This run uses the ASAP7 PDK with modified .lib files. The gates' delay, capacitance and power values were changed, so the results differ from those of the original ASAP7. The other PDK files (.lef, .gds, wire RC) are unchanged.

### src/rtl/memory_stage.sv
// MEM stage of the 19-bit pipelined core: data-memory handshake, upstream stall and MEM/WB register.
// Optional performance counters are compiled in when MEM_STAGE_PERF_EN is defined.
module memory_stage #(
   parameter int DATA_W  = 19,
   parameter int ADDR_W  = 10,
   parameter int PC_W    = 15,
   parameter int TIMEOUT = 15
) (
   input  logic              clk,
   input  logic              reset,
   input  logic              RegWriteM,
   input  logic              MemWriteM,
   input  logic [1:0]        ResultSrcM,
   input  logic [4:0]        RDM,
   input  logic [DATA_W-1:0] WriteDataM,
   input  logic [DATA_W-1:0] ALUResultM,
   input  logic [PC_W-1:0]   PCPlus1M,
   output logic              mem_req,
   output logic              mem_we,
   output logic [ADDR_W-1:0] mem_addr,
   output logic [DATA_W-1:0] mem_wdata,
   input  logic              mem_ready,
   input  logic [DATA_W-1:0] mem_rdata,
   output logic              stall_m,
   output logic              mem_err,
   output logic              RegWriteW,
   output logic [1:0]        ResultSrcW,
   output logic [4:0]        RDW,
   output logic [DATA_W-1:0] ALUResultW,
   output logic [DATA_W-1:0] ReadDataW,
   output logic [PC_W-1:0]   PCPlus1W
`ifdef MEM_STAGE_PERF_EN
   ,
   output logic [15:0]       load_cnt,
   output logic [15:0]       store_cnt,
   output logic [15:0]       stall_cnt
`endif
);

   localparam int CNT_W = ($clog2(TIMEOUT + 1) > 4) ? $clog2(TIMEOUT + 1) : 4;

   typedef enum logic {IDLE, WAIT} state_t;

   state_t           state;
   logic [CNT_W-1:0] wait_cnt;
   logic             is_load;
   logic             op;
   logic             timed_out;
   logic             stall_raw;

   // A store wins when both store and load are flagged.
   assign is_load   = ~MemWriteM & (ResultSrcM == 2'b01);
   assign op        = MemWriteM | (ResultSrcM == 2'b01);
   assign timed_out = (state == WAIT) & ~mem_ready & (wait_cnt >= CNT_W'(TIMEOUT));
   assign stall_raw = (state == IDLE) ? (op & ~mem_ready) : (~mem_ready & ~timed_out);

   assign mem_req   = reset & ((state == IDLE) ? op : 1'b1);
   assign stall_m   = reset & stall_raw;
   assign mem_we    = MemWriteM;
   assign mem_addr  = ALUResultM[ADDR_W-1:0];
   assign mem_wdata = WriteDataM;

   // Handshake FSM and MEM/WB register; a stalled cycle pushes a bubble downstream.
   always_ff @(posedge clk or negedge reset) begin
      if (!reset) begin
         state      <= IDLE;
         wait_cnt   <= '0;
         mem_err    <= 1'b0;
         RegWriteW  <= 1'b0;
         ResultSrcW <= 2'b00;
         RDW        <= '0;
         ALUResultW <= '0;
         ReadDataW  <= '0;
         PCPlus1W   <= '0;
      end else begin
         case (state)
            IDLE: begin
               if (op && !mem_ready) begin
                  state    <= WAIT;
                  wait_cnt <= CNT_W'(1);
               end else begin
                  wait_cnt <= '0;
               end
            end
            WAIT: begin
               if (mem_ready || timed_out) begin
                  state    <= IDLE;
                  wait_cnt <= '0;
               end else begin
                  wait_cnt <= wait_cnt + CNT_W'(1);
               end
            end
            default: begin
               state    <= IDLE;
               wait_cnt <= '0;
            end
         endcase

         if (timed_out) begin
            mem_err <= 1'b1;
         end

         if (stall_raw) begin
            RegWriteW  <= 1'b0;
            ResultSrcW <= 2'b00;
            RDW        <= '0;
            ALUResultW <= '0;
            ReadDataW  <= '0;
            PCPlus1W   <= '0;
         end else begin
            RegWriteW  <= RegWriteM & ~timed_out;
            ResultSrcW <= ResultSrcM;
            RDW        <= RDM;
            ALUResultW <= ALUResultM;
            ReadDataW  <= (is_load && mem_ready) ? mem_rdata : '0;
            PCPlus1W   <= PCPlus1M;
         end
      end
   end

`ifdef MEM_STAGE_PERF_EN
   logic access_done;

   assign access_done = (state == IDLE) ? (op & mem_ready) : (mem_ready | timed_out);

   // Saturating activity counters; aborted accesses still count as accesses.
   always_ff @(posedge clk or negedge reset) begin
      if (!reset) begin
         load_cnt  <= '0;
         store_cnt <= '0;
         stall_cnt <= '0;
      end else begin
         if (access_done && is_load && load_cnt != 16'hFFFF) begin
            load_cnt <= load_cnt + 16'd1;
         end
         if (access_done && MemWriteM && store_cnt != 16'hFFFF) begin
            store_cnt <= store_cnt + 16'd1;
         end
         if (stall_raw && stall_cnt != 16'hFFFF) begin
            stall_cnt <= stall_cnt + 16'd1;
         end
      end
   end
`endif

endmodule
### config.mk
export PLATFORM = asap7
export DESIGN_NAME = memory_stage
export DESIGN_NICKNAME = d
export VERILOG_FILES = /design/src/rtl/memory_stage.sv
export SDC_FILE = /design/constraint.sdc
export NUM_CORES = 1
export LEC_CHECK = 0
export BUFFER_PORTS_ARGS = -buffer_cell BUFx4_ASAP7_75t_R
export CORE_ASPECT_RATIO = 0.5
export CORE_MARGIN = 1.5
export CORE_UTILIZATION = 43
export CORNER = TC
export CTS_BUF_LIST = BUFx8_ASAP7_75t_R
export CTS_CLUSTER_SIZE = 10
export DETAILED_ROUTE_END_ITERATION = 10
export GPL_ROUTABILITY_DRIVEN = 0
export PLACE_DENSITY_LB_ADDON = 0.25
export SLEW_MARGIN = 25
export SYNTH_ARGS = -nofsm -noshare
export SYNTH_HDL_FRONTEND = slang
export SYNTH_SLANG_ARGS = --single-unit
export TC_NLDM_LIB_FILES = /design/modified/asap7sc7p5t_AO_RVT_TT_nldm_211120.lib /design/modified/asap7sc7p5t_INVBUF_RVT_TT_nldm_220122.lib /design/modified/asap7sc7p5t_OA_RVT_TT_nldm_211120.lib /design/modified/asap7sc7p5t_SIMPLE_RVT_TT_nldm_211120.lib /design/modified/asap7sc7p5t_SEQ_RVT_TT_nldm_220123.lib
### constraint.sdc
# times in ps, capacitances in fF
create_clock -name clk -period 250 [get_ports clk]
set_input_delay 0 -clock clk [delete_from_list [all_inputs] [get_ports clk]]
set_output_delay 0 -clock clk [all_outputs]
set_load 0.5 [all_outputs]
### asap7_excerpts/config.mk
# Some lines of asap7/config.mk
# A value set with ?= is a default, which the design's own settings replace.
export DONT_USE_CELLS          = *x1p*_ASAP7* *xp*_ASAP7*
export DONT_USE_CELLS          += SDF* ICG*
export MIN_ROUTING_LAYER       ?= M2
export MIN_CLK_ROUTING_LAYER   ?= M4
export MAX_ROUTING_LAYER       ?= M7
### asap7_excerpts/tech.lef
# Some lines of asap7/lef/asap7_tech_1x_201209.lef
LAYER M2
  TYPE ROUTING ;
  DIRECTION HORIZONTAL ;
  WIDTH 0.018 ;
  PITCH 0.045 0.036 ;
END M2
LAYER M3
  TYPE ROUTING ;
  DIRECTION VERTICAL ;
  PITCH 0.036 ;
  WIDTH 0.018 ;
END M3
LAYER M4
  TYPE ROUTING ;
  DIRECTION HORIZONTAL ;
  PITCH 0.048 ;
  WIDTH 0.024 ;
END M4
LAYER M5
  TYPE ROUTING ;
  DIRECTION VERTICAL ;
  PITCH 0.048 ;
  WIDTH 0.024 ;
END M5
LAYER M6
  TYPE ROUTING ;
  DIRECTION HORIZONTAL ;
  PITCH 0.064 ;
  WIDTH 0.032 ;
END M6
LAYER M7
  TYPE ROUTING ;
  DIRECTION VERTICAL ;
  PITCH 0.064 ;
  WIDTH 0.032 ;
  TYPE ROUTING ;
  DIRECTION VERTICAL ;
END M7
# Some lines of asap7/lef/asap7sc7p5t_28_R_1x_220121a.lef
SITE asap7sc7p5t
  CLASS CORE ;
  SIZE 0.054 BY 0.270 ;
END asap7sc7p5t
### asap7_excerpts/setRC.tcl
# Some lines of asap7/setRC.tcl
# kohm/um and fF/um, for estimates until the routed wires are extracted.
set_layer_rc -layer M2 -resistance 4.62311E-02 -capacitance 1.84542E-01
set_layer_rc -layer M3 -resistance 3.63251E-02 -capacitance 1.53955E-01
set_layer_rc -layer M4 -resistance 2.03083E-02 -capacitance 1.89434E-01
set_layer_rc -layer M5 -resistance 1.93005E-02 -capacitance 1.71593E-01
set_layer_rc -layer M6 -resistance 1.18619E-02 -capacitance 1.76146E-01
set_layer_rc -layer M7 -resistance 1.25311E-02 -capacitance 1.47030E-01
set_wire_rc -signal -resistance 3.23151E-02 -capacitance 1.73323E-01
set_wire_rc -clock -resistance 5.13971E-02 -capacitance 1.44549E-01
### asap7_excerpts/modified/cells.lib
/* modified .lib (not the original values) */
/* An excerpt, not the whole library; the values are the modified ones that the flow read. It holds,
   for a selection of cell families, the type with the most total area after synthesis of run 1. It
   also covers part of the worst setup path after synthesis of run 1. Some of that path's arcs have
   their delay table, with only the index points near the path's slews and loads. The other tables
   are samples, cut to their first index points. Units and nominal conditions, the same in each
   file, are given once. Other cells, attributes and tables are omitted. */
/* /design/modified/asap7sc7p5t_AO_RVT_TT_nldm_211120.lib (modified) */
library (asap7sc7p5t_AO_RVT_TT_nldm_211120) {
  delay_model : table_lookup;
  capacitive_load_unit (1,ff);
  leakage_power_unit : "1pW";
  time_unit : "1ps";
  voltage_unit : "1V";
  input_threshold_pct_fall : 50;
  input_threshold_pct_rise : 50;
  nom_voltage : 0.7;
  output_threshold_pct_fall : 50;
  output_threshold_pct_rise : 50;
  slew_lower_threshold_pct_fall : 10;
  slew_lower_threshold_pct_rise : 10;
  slew_upper_threshold_pct_fall : 90;
  slew_upper_threshold_pct_rise : 90;
  lu_table_template (delay_template_7x7_x1) {
    variable_1 : input_net_transition;
    variable_2 : total_output_net_capacitance;
  }
  cell (AOI21x1_ASAP7_75t_R) {
    area : 0.11664;
    leakage_power () {
      value : 206.943;
    }
    pin (Y) {
      direction : output;
      function : "(!A1 * !B) + (!A2 * !B)";
      max_capacitance : 23.04;
      timing () {
        related_pin : "A1";
        timing_sense : negative_unate;
        timing_type : combinational;
        cell_rise (delay_template_7x7_x1) {
          index_1 ("5, 10");
          index_2 ("0.36, 0.72, 1.44");
          values ( \
            "12.4182, 14.7406, 19.203", \
            "14.3137, 16.6141, 21.1032" \
          );
        }
      }
    }
    pin (A1) {
      direction : input;
      capacitance : 0.945642;
      rise_capacitance : 0.934005;
      fall_capacitance : 0.945642;
    }
    pin (A2) {
      direction : input;
      capacitance : 0.818796;
      rise_capacitance : 0.818796;
      fall_capacitance : 0.818095;
    }
    pin (B) {
      direction : input;
      capacitance : 0.964215;
      rise_capacitance : 0.964215;
      fall_capacitance : 0.96254;
    }
  }
}
/* /design/modified/asap7sc7p5t_INVBUF_RVT_TT_nldm_220122.lib (modified) */
library (asap7sc7p5t_INVBUF_RVT_TT_nldm_211120) {
  lu_table_template (delay_template_7x7_x1) {
    variable_1 : input_net_transition;
    variable_2 : total_output_net_capacitance;
  }
  power_lut_template (power_template_7x7_x1) {
    variable_1 : input_transition_time;
    variable_2 : total_output_net_capacitance;
  }
  cell (BUFx12f_ASAP7_75t_R) {
    area : 0.26244;
    pin (Y) {
      direction : output;
      function : "A";
      max_capacitance : 368.64;
      timing () {
        related_pin : "A";
        timing_sense : positive_unate;
        timing_type : combinational;
        cell_rise (delay_template_7x7_x1) {
          index_1 ("5, 10, 20");
          index_2 ("5.76, 11.52, 23.04");
          values ( \
            "24.6016, 28.7958, 36.0805", \
            "27.4768, 31.6661, 38.9586", \
            "32.7143, 36.8835, 44.1811" \
          );
        }
      }
    }
    pin (A) {
      direction : input;
      capacitance : 1.8743;
      rise_capacitance : 1.8743;
      fall_capacitance : 1.87313;
    }
  }
  cell (BUFx2_ASAP7_75t_R) {
    area : 0.0729;
    leakage_power () {
      value : 237.381;
    }
    pin (Y) {
      direction : output;
      function : "A";
      max_capacitance : 92.16;
    }
    pin (A) {
      direction : input;
      capacitance : 0.427423;
      rise_capacitance : 0.427423;
      fall_capacitance : 0.427384;
    }
  }
  cell (INVx1_ASAP7_75t_R) {
    area : 0.04374;
    leakage_power () {
      value : 73.6687;
    }
    pin (Y) {
      direction : output;
      function : "!A";
      max_capacitance : 46.08;
      timing () {
        related_pin : "A";
        timing_sense : negative_unate;
        timing_type : combinational;
        cell_rise (delay_template_7x7_x1) {
          index_1 ("5, 10");
          index_2 ("0.72, 1.44");
          values ( \
            "6.49272, 9.25077", \
            "8.1774, 10.9189" \
          );
        }
      }
      internal_power () {
        related_pin : "A";
        rise_power (power_template_7x7_x1) {
          index_1 ("5, 10, 20");
          index_2 ("0.72, 1.44, 2.88");
          values ( \
            "0.0923978, 0.0948153, 0.0964486", \
            "0.0883401, 0.0906209, 0.0913193", \
            "0.0869174, 0.0883591, 0.0912251" \
          );
        }
      }
    }
    pin (A) {
      direction : input;
      capacitance : 0.458747;
      rise_capacitance : 0.458747;
      fall_capacitance : 0.458539;
    }
  }
}
/* /design/modified/asap7sc7p5t_OA_RVT_TT_nldm_211120.lib (modified) */
library (asap7sc7p5t_OA_RVT_TT_nldm_211120) {
  lu_table_template (delay_template_7x7_x1) {
    variable_1 : input_net_transition;
    variable_2 : total_output_net_capacitance;
  }
  cell (OAI21x1_ASAP7_75t_R) {
    area : 0.11664;
    leakage_power () {
      value : 317.993;
    }
    pin (Y) {
      direction : output;
      function : "(!A1 * !A2) + (!B)";
      max_capacitance : 46.08;
      timing () {
        related_pin : "A2";
        timing_sense : negative_unate;
        timing_type : combinational;
        cell_rise (delay_template_7x7_x1) {
          index_1 ("20, 40, 80");
          index_2 ("0.72, 1.44, 2.88");
          values ( \
            "18.1226, 22.0271, 29.2558", \
            "22.7468, 27.4072, 35.7226", \
            "29.3189, 35.0084, 45.4697" \
          );
        }
      }
    }
    pin (A1) {
      direction : input;
      capacitance : 0.867672;
      rise_capacitance : 0.867672;
      fall_capacitance : 0.855699;
    }
    pin (A2) {
      direction : input;
      capacitance : 0.742948;
      rise_capacitance : 0.742948;
      fall_capacitance : 0.742889;
    }
    pin (B) {
      direction : input;
      capacitance : 0.975538;
      rise_capacitance : 0.973869;
      fall_capacitance : 0.975538;
    }
  }
}
/* /design/modified/asap7sc7p5t_SIMPLE_RVT_TT_nldm_211120.lib (modified) */
library (asap7sc7p5t_SIMPLE_RVT_TT_nldm_211120) {
  lu_table_template (delay_template_7x7_x1) {
    variable_1 : input_net_transition;
    variable_2 : total_output_net_capacitance;
  }
  power_lut_template (power_template_7x7_x1) {
    variable_1 : input_transition_time;
    variable_2 : total_output_net_capacitance;
  }
  cell (AND2x4_ASAP7_75t_R) {
    area : 0.1458;
    leakage_power () {
      value : 359.488;
    }
    pin (Y) {
      direction : output;
      function : "(A * B)";
      max_capacitance : 184.32;
      timing () {
        related_pin : "B";
        timing_sense : positive_unate;
        timing_type : combinational;
        cell_rise (delay_template_7x7_x1) {
          index_1 ("5, 10, 20");
          index_2 ("2.88, 5.76");
          values ( \
            "17.7418, 21.1548", \
            "19.17, 22.5711", \
            "22.2082, 25.6008" \
          );
        }
      }
      internal_power () {
        related_pin : "B";
        rise_power (power_template_7x7_x1) {
          index_1 ("5, 10, 20");
          index_2 ("2.88, 5.76, 11.52");
          values ( \
            "0.267123, 0.279992, 0.292318", \
            "0.261219, 0.273293, 0.285716", \
            "0.25302, 0.262063, 0.273404" \
          );
        }
      }
    }
    pin (A) {
      direction : input;
      capacitance : 0.695518;
      rise_capacitance : 0.695518;
      fall_capacitance : 0.680095;
    }
    pin (B) {
      direction : input;
      capacitance : 0.670764;
      rise_capacitance : 0.670106;
      fall_capacitance : 0.670764;
    }
  }
  cell (NAND2x1_ASAP7_75t_R) {
    area : 0.08748;
    leakage_power () {
      value : 201.63;
    }
    pin (Y) {
      direction : output;
      function : "(!A) + (!B)";
      max_capacitance : 46.08;
      timing () {
        related_pin : "A";
        timing_sense : negative_unate;
        timing_type : combinational;
        cell_rise (delay_template_7x7_x1) {
          index_1 ("5, 10");
          index_2 ("0.72, 1.44");
          values ( \
            "9.85825, 12.6742", \
            "11.4879, 14.3963" \
          );
        }
      }
    }
    pin (A) {
      direction : input;
      capacitance : 0.693128;
      rise_capacitance : 0.693128;
      fall_capacitance : 0.66778;
    }
    pin (B) {
      direction : input;
      capacitance : 0.693232;
      rise_capacitance : 0.69219;
      fall_capacitance : 0.693232;
    }
  }
  cell (NOR2x1_ASAP7_75t_R) {
    area : 0.08748;
    leakage_power () {
      value : 197.771;
    }
    pin (Y) {
      direction : output;
      function : "(!A * !B)";
      max_capacitance : 46.08;
      timing () {
        related_pin : "A";
        timing_sense : negative_unate;
        timing_type : combinational;
        cell_rise (delay_template_7x7_x1) {
          index_1 ("5, 10, 20");
          index_2 ("0.72, 1.44");
          values ( \
            "10.1608, 13.2324", \
            "11.8069, 14.9027", \
            "14.4205, 17.8654" \
          );
        }
      }
    }
    pin (A) {
      direction : input;
      capacitance : 0.971319;
      rise_capacitance : 0.934831;
      fall_capacitance : 0.971319;
    }
    pin (B) {
      direction : input;
      capacitance : 0.986665;
      rise_capacitance : 0.986665;
      fall_capacitance : 0.984269;
    }
  }
  cell (OR3x1_ASAP7_75t_R) {
    area : 0.08748;
    pin (Y) {
      direction : output;
      function : "(A) + (B) + (C)";
      max_capacitance : 46.08;
      timing () {
        related_pin : "C";
        timing_sense : positive_unate;
        timing_type : combinational;
        cell_fall (delay_template_7x7_x1) {
          index_1 ("20, 40");
          index_2 ("1.44, 2.88");
          values ( \
            "38.9248, 45.5615", \
            "43.0949, 49.7775" \
          );
        }
      }
    }
    pin (A) {
      direction : input;
      capacitance : 0.408141;
      rise_capacitance : 0.408141;
      fall_capacitance : 0.406694;
    }
    pin (B) {
      direction : input;
      capacitance : 0.381613;
      rise_capacitance : 0.373803;
      fall_capacitance : 0.381613;
    }
    pin (C) {
      direction : input;
      capacitance : 0.38181;
      rise_capacitance : 0.373271;
      fall_capacitance : 0.38181;
    }
  }
  cell (OR4x1_ASAP7_75t_R) {
    area : 0.10206;
    leakage_power () {
      value : 142.123;
    }
    pin (Y) {
      direction : output;
      function : "(A) + (B) + (C) + (D)";
      max_capacitance : 46.08;
    }
    pin (A) {
      direction : input;
      capacitance : 0.411361;
      rise_capacitance : 0.411361;
      fall_capacitance : 0.408824;
    }
    pin (B) {
      direction : input;
      capacitance : 0.38078;
      rise_capacitance : 0.373341;
      fall_capacitance : 0.38078;
    }
    pin (C) {
      direction : input;
      capacitance : 0.377966;
      rise_capacitance : 0.37055;
      fall_capacitance : 0.377966;
    }
    pin (D) {
      direction : input;
      capacitance : 0.39139;
      rise_capacitance : 0.382806;
      fall_capacitance : 0.39139;
    }
  }
  cell (TIEHIx1_ASAP7_75t_R) {
    area : 0.04374;
    leakage_power () {
      value : 1.90273;
    }
    pin (H) {
      direction : output;
      function : "1";
    }
  }
  cell (XOR2x2_ASAP7_75t_R) {
    area : 0.16038;
    leakage_power () {
      value : 457.053;
    }
    pin (Y) {
      direction : output;
      function : "(A * !B) + (!A * B)";
      max_capacitance : 92.16;
      timing () {
        related_pin : "A";
        timing_sense : positive_unate;
        timing_type : combinational;
        when : "!B";
        cell_rise (delay_template_7x7_x1) {
          index_1 ("5, 10, 20");
          index_2 ("1.44, 2.88, 5.76");
          values ( \
            "26.6529, 31.1731, 38.92", \
            "28.0487, 32.5658, 40.3126", \
            "30.6367, 35.1327, 42.8525" \
          );
        }
      }
    }
    pin (A) {
      direction : input;
      capacitance : 0.635378;
      rise_capacitance : 0.579011;
      fall_capacitance : 0.635378;
    }
    pin (B) {
      direction : input;
      capacitance : 0.670701;
      rise_capacitance : 0.670701;
      fall_capacitance : 0.665393;
    }
  }
}
/* /design/modified/asap7sc7p5t_SEQ_RVT_TT_nldm_220123.lib (modified) */
library (asap7sc7p5t_SEQ_RVT_TT_nldm_220123) {
  lu_table_template (delay_template_7x7) {
    variable_1 : input_net_transition;
    variable_2 : total_output_net_capacitance;
  }
  power_lut_template (passive_power_template_7x1) {
    variable_1 : input_transition_time;
  }
  cell (DFFASRHQNx1_ASAP7_75t_R) {
    area : 0.37908;
    leakage_power () {
      value : 663.676;
    }
    pin (QN) {
      direction : output;
      function : "IQN";
      max_capacitance : 46.08;
      timing () {
        related_pin : "CLK";
        timing_sense : non_unate;
        timing_type : rising_edge;
        cell_fall (delay_template_7x7) {
          index_1 ("5, 10");
          index_2 ("0.72, 1.44, 2.88");
          values ( \
            "54.409, 60.4583, 69.9047", \
            "56.1889, 62.2522, 71.7032" \
          );
        }
      }
    }
    pin (CLK) {
      direction : input;
      capacitance : 0.337916;
      rise_capacitance : 0.337916;
      fall_capacitance : 0.3366;
      internal_power () {
        when : "(!D * !RESETN * !SETN * !QN)";
        rise_power (passive_power_template_7x1) {
          index_1 ("5, 10, 20");
          values ( \
            "0.20026, 0.198081, 0.194421" \
          );
        }
      }
    }
    pin (D) {
      direction : input;
      capacitance : 0.410026;
      rise_capacitance : 0.410026;
      fall_capacitance : 0.407891;
    }
    pin (RESETN) {
      direction : input;
      capacitance : 0.540047;
      rise_capacitance : 0.540047;
      fall_capacitance : 0.538247;
    }
    pin (SETN) {
      direction : input;
      capacitance : 0.787999;
      rise_capacitance : 0.786385;
      fall_capacitance : 0.787999;
    }
    ff (IQN,IQNN) {
      clear : "!SETN";
      clocked_on : "CLK";
      next_state : "!D";
      preset : "!RESETN";
    }
  }
}
Results with the modified .lib:
## Use of the excerpt's cells after synthesis of run 1

Cells by type:

| cell type | number | area (um2) |
|---|---|---|
| DFFASRHQNx1 | 67 | 25.398 |
| AND2x4 | 39 | 5.686 |
| INVx1 | 67 | 2.931 |
| BUFx2 | 33 | 2.406 |
| BUFx12f | 5 | 1.312 |
| AOI21x1 | 3 | 0.350 |
| OAI21x1 | 3 | 0.350 |
| NAND2x1 | 3 | 0.262 |
| NOR2x1 | 2 | 0.175 |
| XOR2x2 | 1 | 0.160 |
| OR4x1 | 1 | 0.102 |
| OR3x1 | 1 | 0.087 |
| TIEHIx1 | 1 | 0.044 |
| other types (4) | 27 | 2.420 |
| total | 253 | 41.684 |

## Worst setup path after synthesis of run 1, arc by arc

OpenSTA, ideal clock, no wires.

| launch | value |
|---|---|
| path type | reg2reg |
| clock arrival at the launching flip-flop | 0.0 ps |

Arc by arc:

| cell type | timing arc | edges | slew at the input (ps) | fanout | load (fF) | arc delay (ps) | arrival at the output (ps) |
|---|---|---|---|---|---|---|---|
| DFFASRHQNx1 | CLK -> QN | rise -> fall | 0.0 | 4 | 2.46 | 65.3 | 65.3 |
| OR3x1 | C -> Y | fall -> fall | 36.5 | 4 | 2.32 | 46.4 | 111.8 |
| OAI21x1 | A2 -> Y | fall -> rise | 25.5 | 2 | 1.41 | 23.3 | 135.1 |
| OA21x2 | B -> Y | rise -> rise | 33.0 | 1 | 1.87 | 37.1 | 172.2 |
| BUFx12f | A -> Y | rise -> rise | 19.0 | 7 | 9.20 | 34.7 | 206.9 |
| BUFx12f | A -> Y | rise -> rise | 19.9 | 10 | 6.70 | 33.3 | 240.2 |
| AND2x4 | B -> Y | rise -> rise | 16.7 | 1 | 0.41 | 18.3 | 258.5 |

| at the end point | value |
|---|---|
| arrival | 258.5 ps |
| required time | 230.9 ps |
| setup slack | -27.6 ps |

Results with the modified .lib:
==> flow_summary.yaml, run 1 <==
worst_setup_path:
  crit_path_end_kind: "primary output"
  r2r-start: "wait_cnt[0]$_DFF_PN0_"
  critPathMaxFanout: 2
  cp.arrival_ps: 316
  crit_path_start: "wait_cnt[0]$_DFF_PN0_"
  cp-start-kind: "flop"
  path_class: "flop to primary output"
  reg2reg_slack_ps: -57
  required_ps: 250
synthesis:
  synth_xor_area_share_pct: 0.385
  synth_comb_area_leader: "simple AND/OR/NAND/NOR gates"
  synth_compound_area_share_pct: 2.41
  postSynthCellCount: 253
  yosys_register_bits: 67
  yosysWarnings: 1
  synthAdderAreaFrac_pct: 0
  syn_area_sq_um: 41.7
  synth.distinct_cells: 17
  syn_avg_cell_area_sq_um: 0.165
  synth-simple-area-share_pct: 20.2
  yosysSeqAreaShare_pct: 60.9
timing:
  slew-limit-headroom_pct: 55.9
  tns_ps: -2241
  fin_ws_ps: -65.5
  finalClockSkew_ps: 3.78
  fin_crit_sh_pct: 126
  tightest_slew_ps: 141
  fin_crit_ps: 315
  hold_viol_final: 0
  setup_viol: 44
  rsz0062_at_grt: "yes"
  clock.fmax_mhz: 3170
  drv_slew: 0
global_route:
  grt_overflow: 0
  grt_pass1_wl_um: 1520
  grt_usage_pct: 7.22
  grt_pass1_vias: 3270
  grt_max_degree: 38
drt:
  first_pass_iters: 3
  antenna_left: 0
  drt-total-wl_um: 1010
  route.detailed.drc: 0
  vias_per_cell: 5.08
  routedWlPerCell_um: 1.59
  vias: 3208
  initialDrtViolationCount: 24
placement:
  io_buffers: 139
  placed_cells: 483
  hpwl_um: 731
  pre_cts_slack_ps: -6.40
floorplanning:
  die_x_um: 16.9
  core_sq_um: 93.7
  initial_core_util_pct: 44.5
  fp.dieH_um: 9.96
  num_io_pins: 178
  rows: 25
  dieArea_sq_um: 169
cts:
  cts-root-buf: "BUFx8"
  clock_path_buffers: 2
  worstSkewPairLatency_ps: 84
  cts.sinks: 67
  htreeDepth: 3
  cts_buffers: 9
  clk_pin_slew_worst_paths_ps: 20
  cts_tree: "built"
cells_and_area:
  fin_util_pct: 76.2
  most-common-layout-cells: "BUFx4, BUFx2, INVx1, DFFASRHQNx1, TIEHIx1"
  nets: 662
  antenna_cells: 0
  area_growth_pct: 71.4
  drive_gt1_share_pct: 62.9
  fin_cells: 632
  mostFrequentLayoutCell: "BUFx4"
  fillers: 426
pwr:
  leakagePower_nw: 106
  vdd.ir_drop.worst_mv: 4.73
  powerDensity_nw_per_um2: 9810
status:
  status: "finished with violations"
  failed_checks: "negative setup slack"
min_path:
  hp-start: "WriteDataM[14]"
  hold_class: "primary input to primary output"
flow_run:
  drv_cap: 0
## path summary, 6_finish.rpt
kind | end | depth (start not counted)
worst max-delay path | stall_m | 6
min in group asynchronous | ReadDataW[9]$_DFF_PN0_ | 3
worst min register to register | mem_err$_DFFE_PN0P_ | 1
max in group asynchronous | ALUResultW[8]$_DFF_PN0_ | 3
worst min-delay path | mem_wdata[14] | 0
worst max register to register | ALUResultW[13]$_DFF_PN0_ | 7
## where the power goes
part	switching, mW	internal (mW)	total (mW)
Clock	0.0854	0.191	0.277
Combinational	0.0624	0.169	0.231
Sequential	0.00613	0.187	0.193
## metal layers
| metal | track usage, % | wire (um) | vias up |
|---|---|---|---|
| M7 | 0 | 0 | - |
| M6 | 0 | 0 | 0 |
| M5 | 4.41 | 103 | 0 |
| M4 | 2.86 | 84 | 139 |
| M3 | 16.1 | 533 | 203 |
| M2 | 11.8 | 285 | 1613 |
| M1 | - | - | 1253 |
## critical path: stages (launching register included)
cell and delay [ps]:
DFFASRHQNx1 63, OR3x1 41, OAI21x1 21, OA21x2 36
BUFx6f 31, NOR2x2 10, BUFx6f 29
## stage by stage
| step | instance area (sq um) | hold slack (ps) | power [mW] |
|---|---|---|---|
| after global placement | 57.7 | 0.0104 | 0.357 |
| after detailed placement | 57.7 | 0.0104 | 0.360 |
| after global routing | 71.4 | 0.0141 | 0.724 |
| after CTS | 68.4 | -46.8 | 0.678 |
| after floorplan | 44.6 | -22.0 | 0.282 |
| final | 71.4 | 0.0106 | 0.701 |
## what timing repair did
item,4_1_cts,5_1_grt
hold buffers,102,23
cloned,1,3
gates resized for setup,13,17
setup endpoints to repair,36,44
pin swaps,2,3
endpoints found under the hold margin,132,82
setup buffers,3,2
## flip-flops by register name, indices dropped and copies added (netlist names)
name and count:
RegWriteW 1, RDW 5, wait_cnt 4, ResultSrcW 2, ALUResultW 19, state 1
PCPlus1W 15, ReadDataW 19, mem_err 1
## logic make-up (layout without fill, tap and decap cells)
| family | after synthesis | in the layout |
|---|---|---|
| other | 1 | 67 |
| buffers and inverters | 105 | 368 |
| and+or+nand+nor | 70 | 70 |
| DFF | 67 | 67 |
| xor gates and xnor gates | 1 | 1 |
| AOI/OAI and AO/OA | 9 | 9 |
## cell type report
cell class	count	area, sq um	share of cell area [%]
inverters	67	2.93	4.10
clock inverters	3	0.160	0.225
multi-input cells	80	9.65	13.5
tie cells	67	2.93	4.10
flip-flops and latches	67	25.4	35.6
repair buffers	286	26.8	37.5
well taps	50	1.46	2.04
clock buffers	12	2.10	2.94
## cell usage after synthesis
library cell   n  area [sq um]
OA21x2         3         0.306
AND2x4        39          5.69
NAND2x1        3         0.262
INVx1         67          2.93
DFFASRHQNx1   67          25.4
AND2x2        22          1.92
OAI21x1        3         0.350
OR3x1          1        0.0875
OR4x1          1         0.102
AND3x1         1        0.0875
NOR2x1         2         0.175
XOR2x2         1         0.160
TIEHIx1        1        0.0437
AOI21x1        3         0.350
BUFx2         33          2.41
AND4x1         1         0.102
BUFx12f        5          1.31
Power figures use the tool's default switching activity.
==> run 2, diff against run 1 <==
--- a/config.mk
+++ b/config.mk
@@ -8,9 +8,8 @@
 export BUFFER_PORTS_ARGS = -buffer_cell BUFx4_ASAP7_75t_R
 export CORE_ASPECT_RATIO = 0.5
 export CORE_MARGIN = 1.5
-export CORE_UTILIZATION = 43
+export CORE_UTILIZATION = 42
 export CORNER = TC
-export CTS_BUF_LIST = BUFx8_ASAP7_75t_R
 export CTS_CLUSTER_SIZE = 10
 export DETAILED_ROUTE_END_ITERATION = 10
 export GPL_ROUTABILITY_DRIVEN = 0
Results with the modified .lib:
==> run 2 against run 1 <==
Against the previous run: the run still ends with negative setup slack unresolved; worst hold slack barely moved; first-iteration DRC count rose by 50%; final area rose by 4.2%; cell count rose by 10%; via count rose by 12%; combinational power barely moved; sequential cell count did not move; sequential power barely moved; critical path depth fell by 1; global-route usage fell by 0.18 points; clock-buffer cell count did not move; largest power group is now combinational logic.
==> flow_summary.yaml, run 2 (synthesized netlist as in run 1, its figures left out) <==
cts:
  clk_pin_slew_worst_paths_ps: 29
  cts_buffers: 9
  htreeDepth: 3
  worstSkewPairLatency_ps: 100
  cts.sinks: 67
  cts-root-buf: "BUFx4"
  cts_tree: "built"
  clock_path_buffers: 2
global_route:
  grt_pass1_vias: 3142
  grt_overflow: 0
  grt_usage_pct: 7.04
  grt_pass1_wl_um: 1480
  grt_max_degree: 68
worst_setup_path:
  cp_slowest_stage_delay_ps: 65
  critical_path.cell_chain: "OR3x1 -> OAI21x1 -> OA21x2 -> NOR2x1 -> BUFx6f"
  cp.arrival_ps: 305
  cp-start-kind: "flop"
  slowest_stage: "DFFASRHQNx1"
  crit_buf_inv: 1
  crit_path_end_kind: "primary output"
  required_ps: 250
  critPathMaxFanout: 2
  crit_family: "flip-flops"
  path_class: "flop to primary output"
cells_and_area:
  mostFrequentLayoutCell: "BUFx2"
  most-common-layout-cells: "BUFx2, BUFx4, DFFASRHQNx1, TIEHIx1, INVx1"
  fillers: 401
  largestRegisters: "ALUResultW x19, ReadDataW x19, PCPlus1W x15"
  fin_cells: 696
  area_growth_pct: 78.6
  drive_gt1_share_pct: 66.6
  nets: 725
  antenna_cells: 0
floorplanning:
  die_x_um: 17.1
  fp.dieH_um: 10.0
  num_io_pins: 178
  rows: 25
  initial_core_util_pct: 44.0
  core_sq_um: 94.8
  dieArea_sq_um: 172
placement:
  io_buffers: 139
  hpwl_um: 689
  placed_cells: 483
timing:
  rsz0062_at_grt: "yes"
  fin_crit_sh_pct: 122
  clock.fmax_mhz: 3280
  setup_viol: 44
  fin_crit_ps: 305
  finalClockSkew_ps: 4.55
  fin_ws_ps: -55.1
  hold_viol_final: 0
  drv_slew: 0
  holdWs_ps: 0.0105
  tightest_slew_ps: 161
  slew-limit-headroom_pct: 49.8
pwr:
  vdd.ir_drop.worst_mv: 3.55
  powerDensity_nw_per_um2: 8290
  leakagePower_nw: 111
drt:
  first_pass_iters: 2
  initialDrtViolationCount: 36
  antenna_left: 0
  route.detailed.drc: 0
  drt-total-wl_um: 1140
  routedWlPerCell_um: 1.63
  vias: 3594
  vias_per_cell: 5.16
status:
  status: "finished with violations"
  failed_checks: "negative setup slack"
min_path:
  hold_class: "primary input to primary output"
flow_run:
  drv_cap: 0
run 2: changes by cell type in the layout (fill, tap and decap cells not counted), sizes merged:
cell	before	now
BUF	298	361
INV	70	71
run 2: final timing paths:
path                                       start                       end  slack, ps  cells after the start
max in group asynchronous                  reset  ALUResultW[13]$_DFF_PN0_        186                      4
min reg2reg                  mem_err$_DFFE_PN0P_       mem_err$_DFFE_PN0P_         53                      1
min in group asynchronous                  reset   ALUResultW[9]$_DFF_PN0_          7                      4
max reg2reg                wait_cnt[1]$_DFF_PN0_     PCPlus1W[0]$_DFF_PN0_        -42                      6
min                               WriteDataM[14]             mem_wdata[14]       0.01                      0
max                        wait_cnt[1]$_DFF_PN0_                   stall_m        -55                      5
run 2: final cells by class:
cell class	instances	area [sq um]	area share [%]
flip-flops and latches	67	25.4	34.1
repair buffers	349	30.6	41.1
clock buffers	12	1.24	1.67
well taps	50	1.46	1.96
inverters	67	2.93	3.94
multi-input cells	80	9.59	12.9
tie cells	67	2.93	3.94
clock inverters	4	0.306	0.411
run 2: per-layer routing:
metal  vias to the layer above  routed length [um]  part of all wire (%)  GRT usage (%)
M1                        1380                   -                     -              -
M2                        1833                 329                    29           11.4
M3                         241                 586                    52           15.2
M4                         140                 112                   9.9           3.84
M5                           0                 107                   9.4           3.96
M6                           0                   0                     0              0
M7                           -                   0                     0              0
run 2: report_power, final:
part           total (mW)  leakage (nW)  switching [mW]  internal [mW]
Sequential          0.192          24.7         0.00652          0.186
Combinational       0.229          83.1          0.0637          0.165
Clock               0.196          3.00          0.0902          0.105
run 2: what timing repair did:
item	in CTS	in global routing
resized for setup	9	2
hold buffers	102	86
setup endpoints to repair	43	44
hold endpoints to repair	132	116
setup buffers	4	3
gates cloned	2	0
pin swaps	2	2
run 2: stage by stage:
stage	power [mW]	instance area (sq um)	utilization, %	setup slack [ps]	TNS (ps)
2_1_floorplan	0.282	44.6	-	-27.6	-1081
3_3_place_gp	0.361	57.9	61.1	-1.26	-1.59
3_5_place_dp	0.362	57.9	61.1	-3.97	-52.8
4_1_cts	0.591	67.8	71.5	-59.3	-1736
5_1_grt	0.640	74.4	78.5	-73.2	-2149
6_report	0.617	74.4	78.5	-55.1	-1725
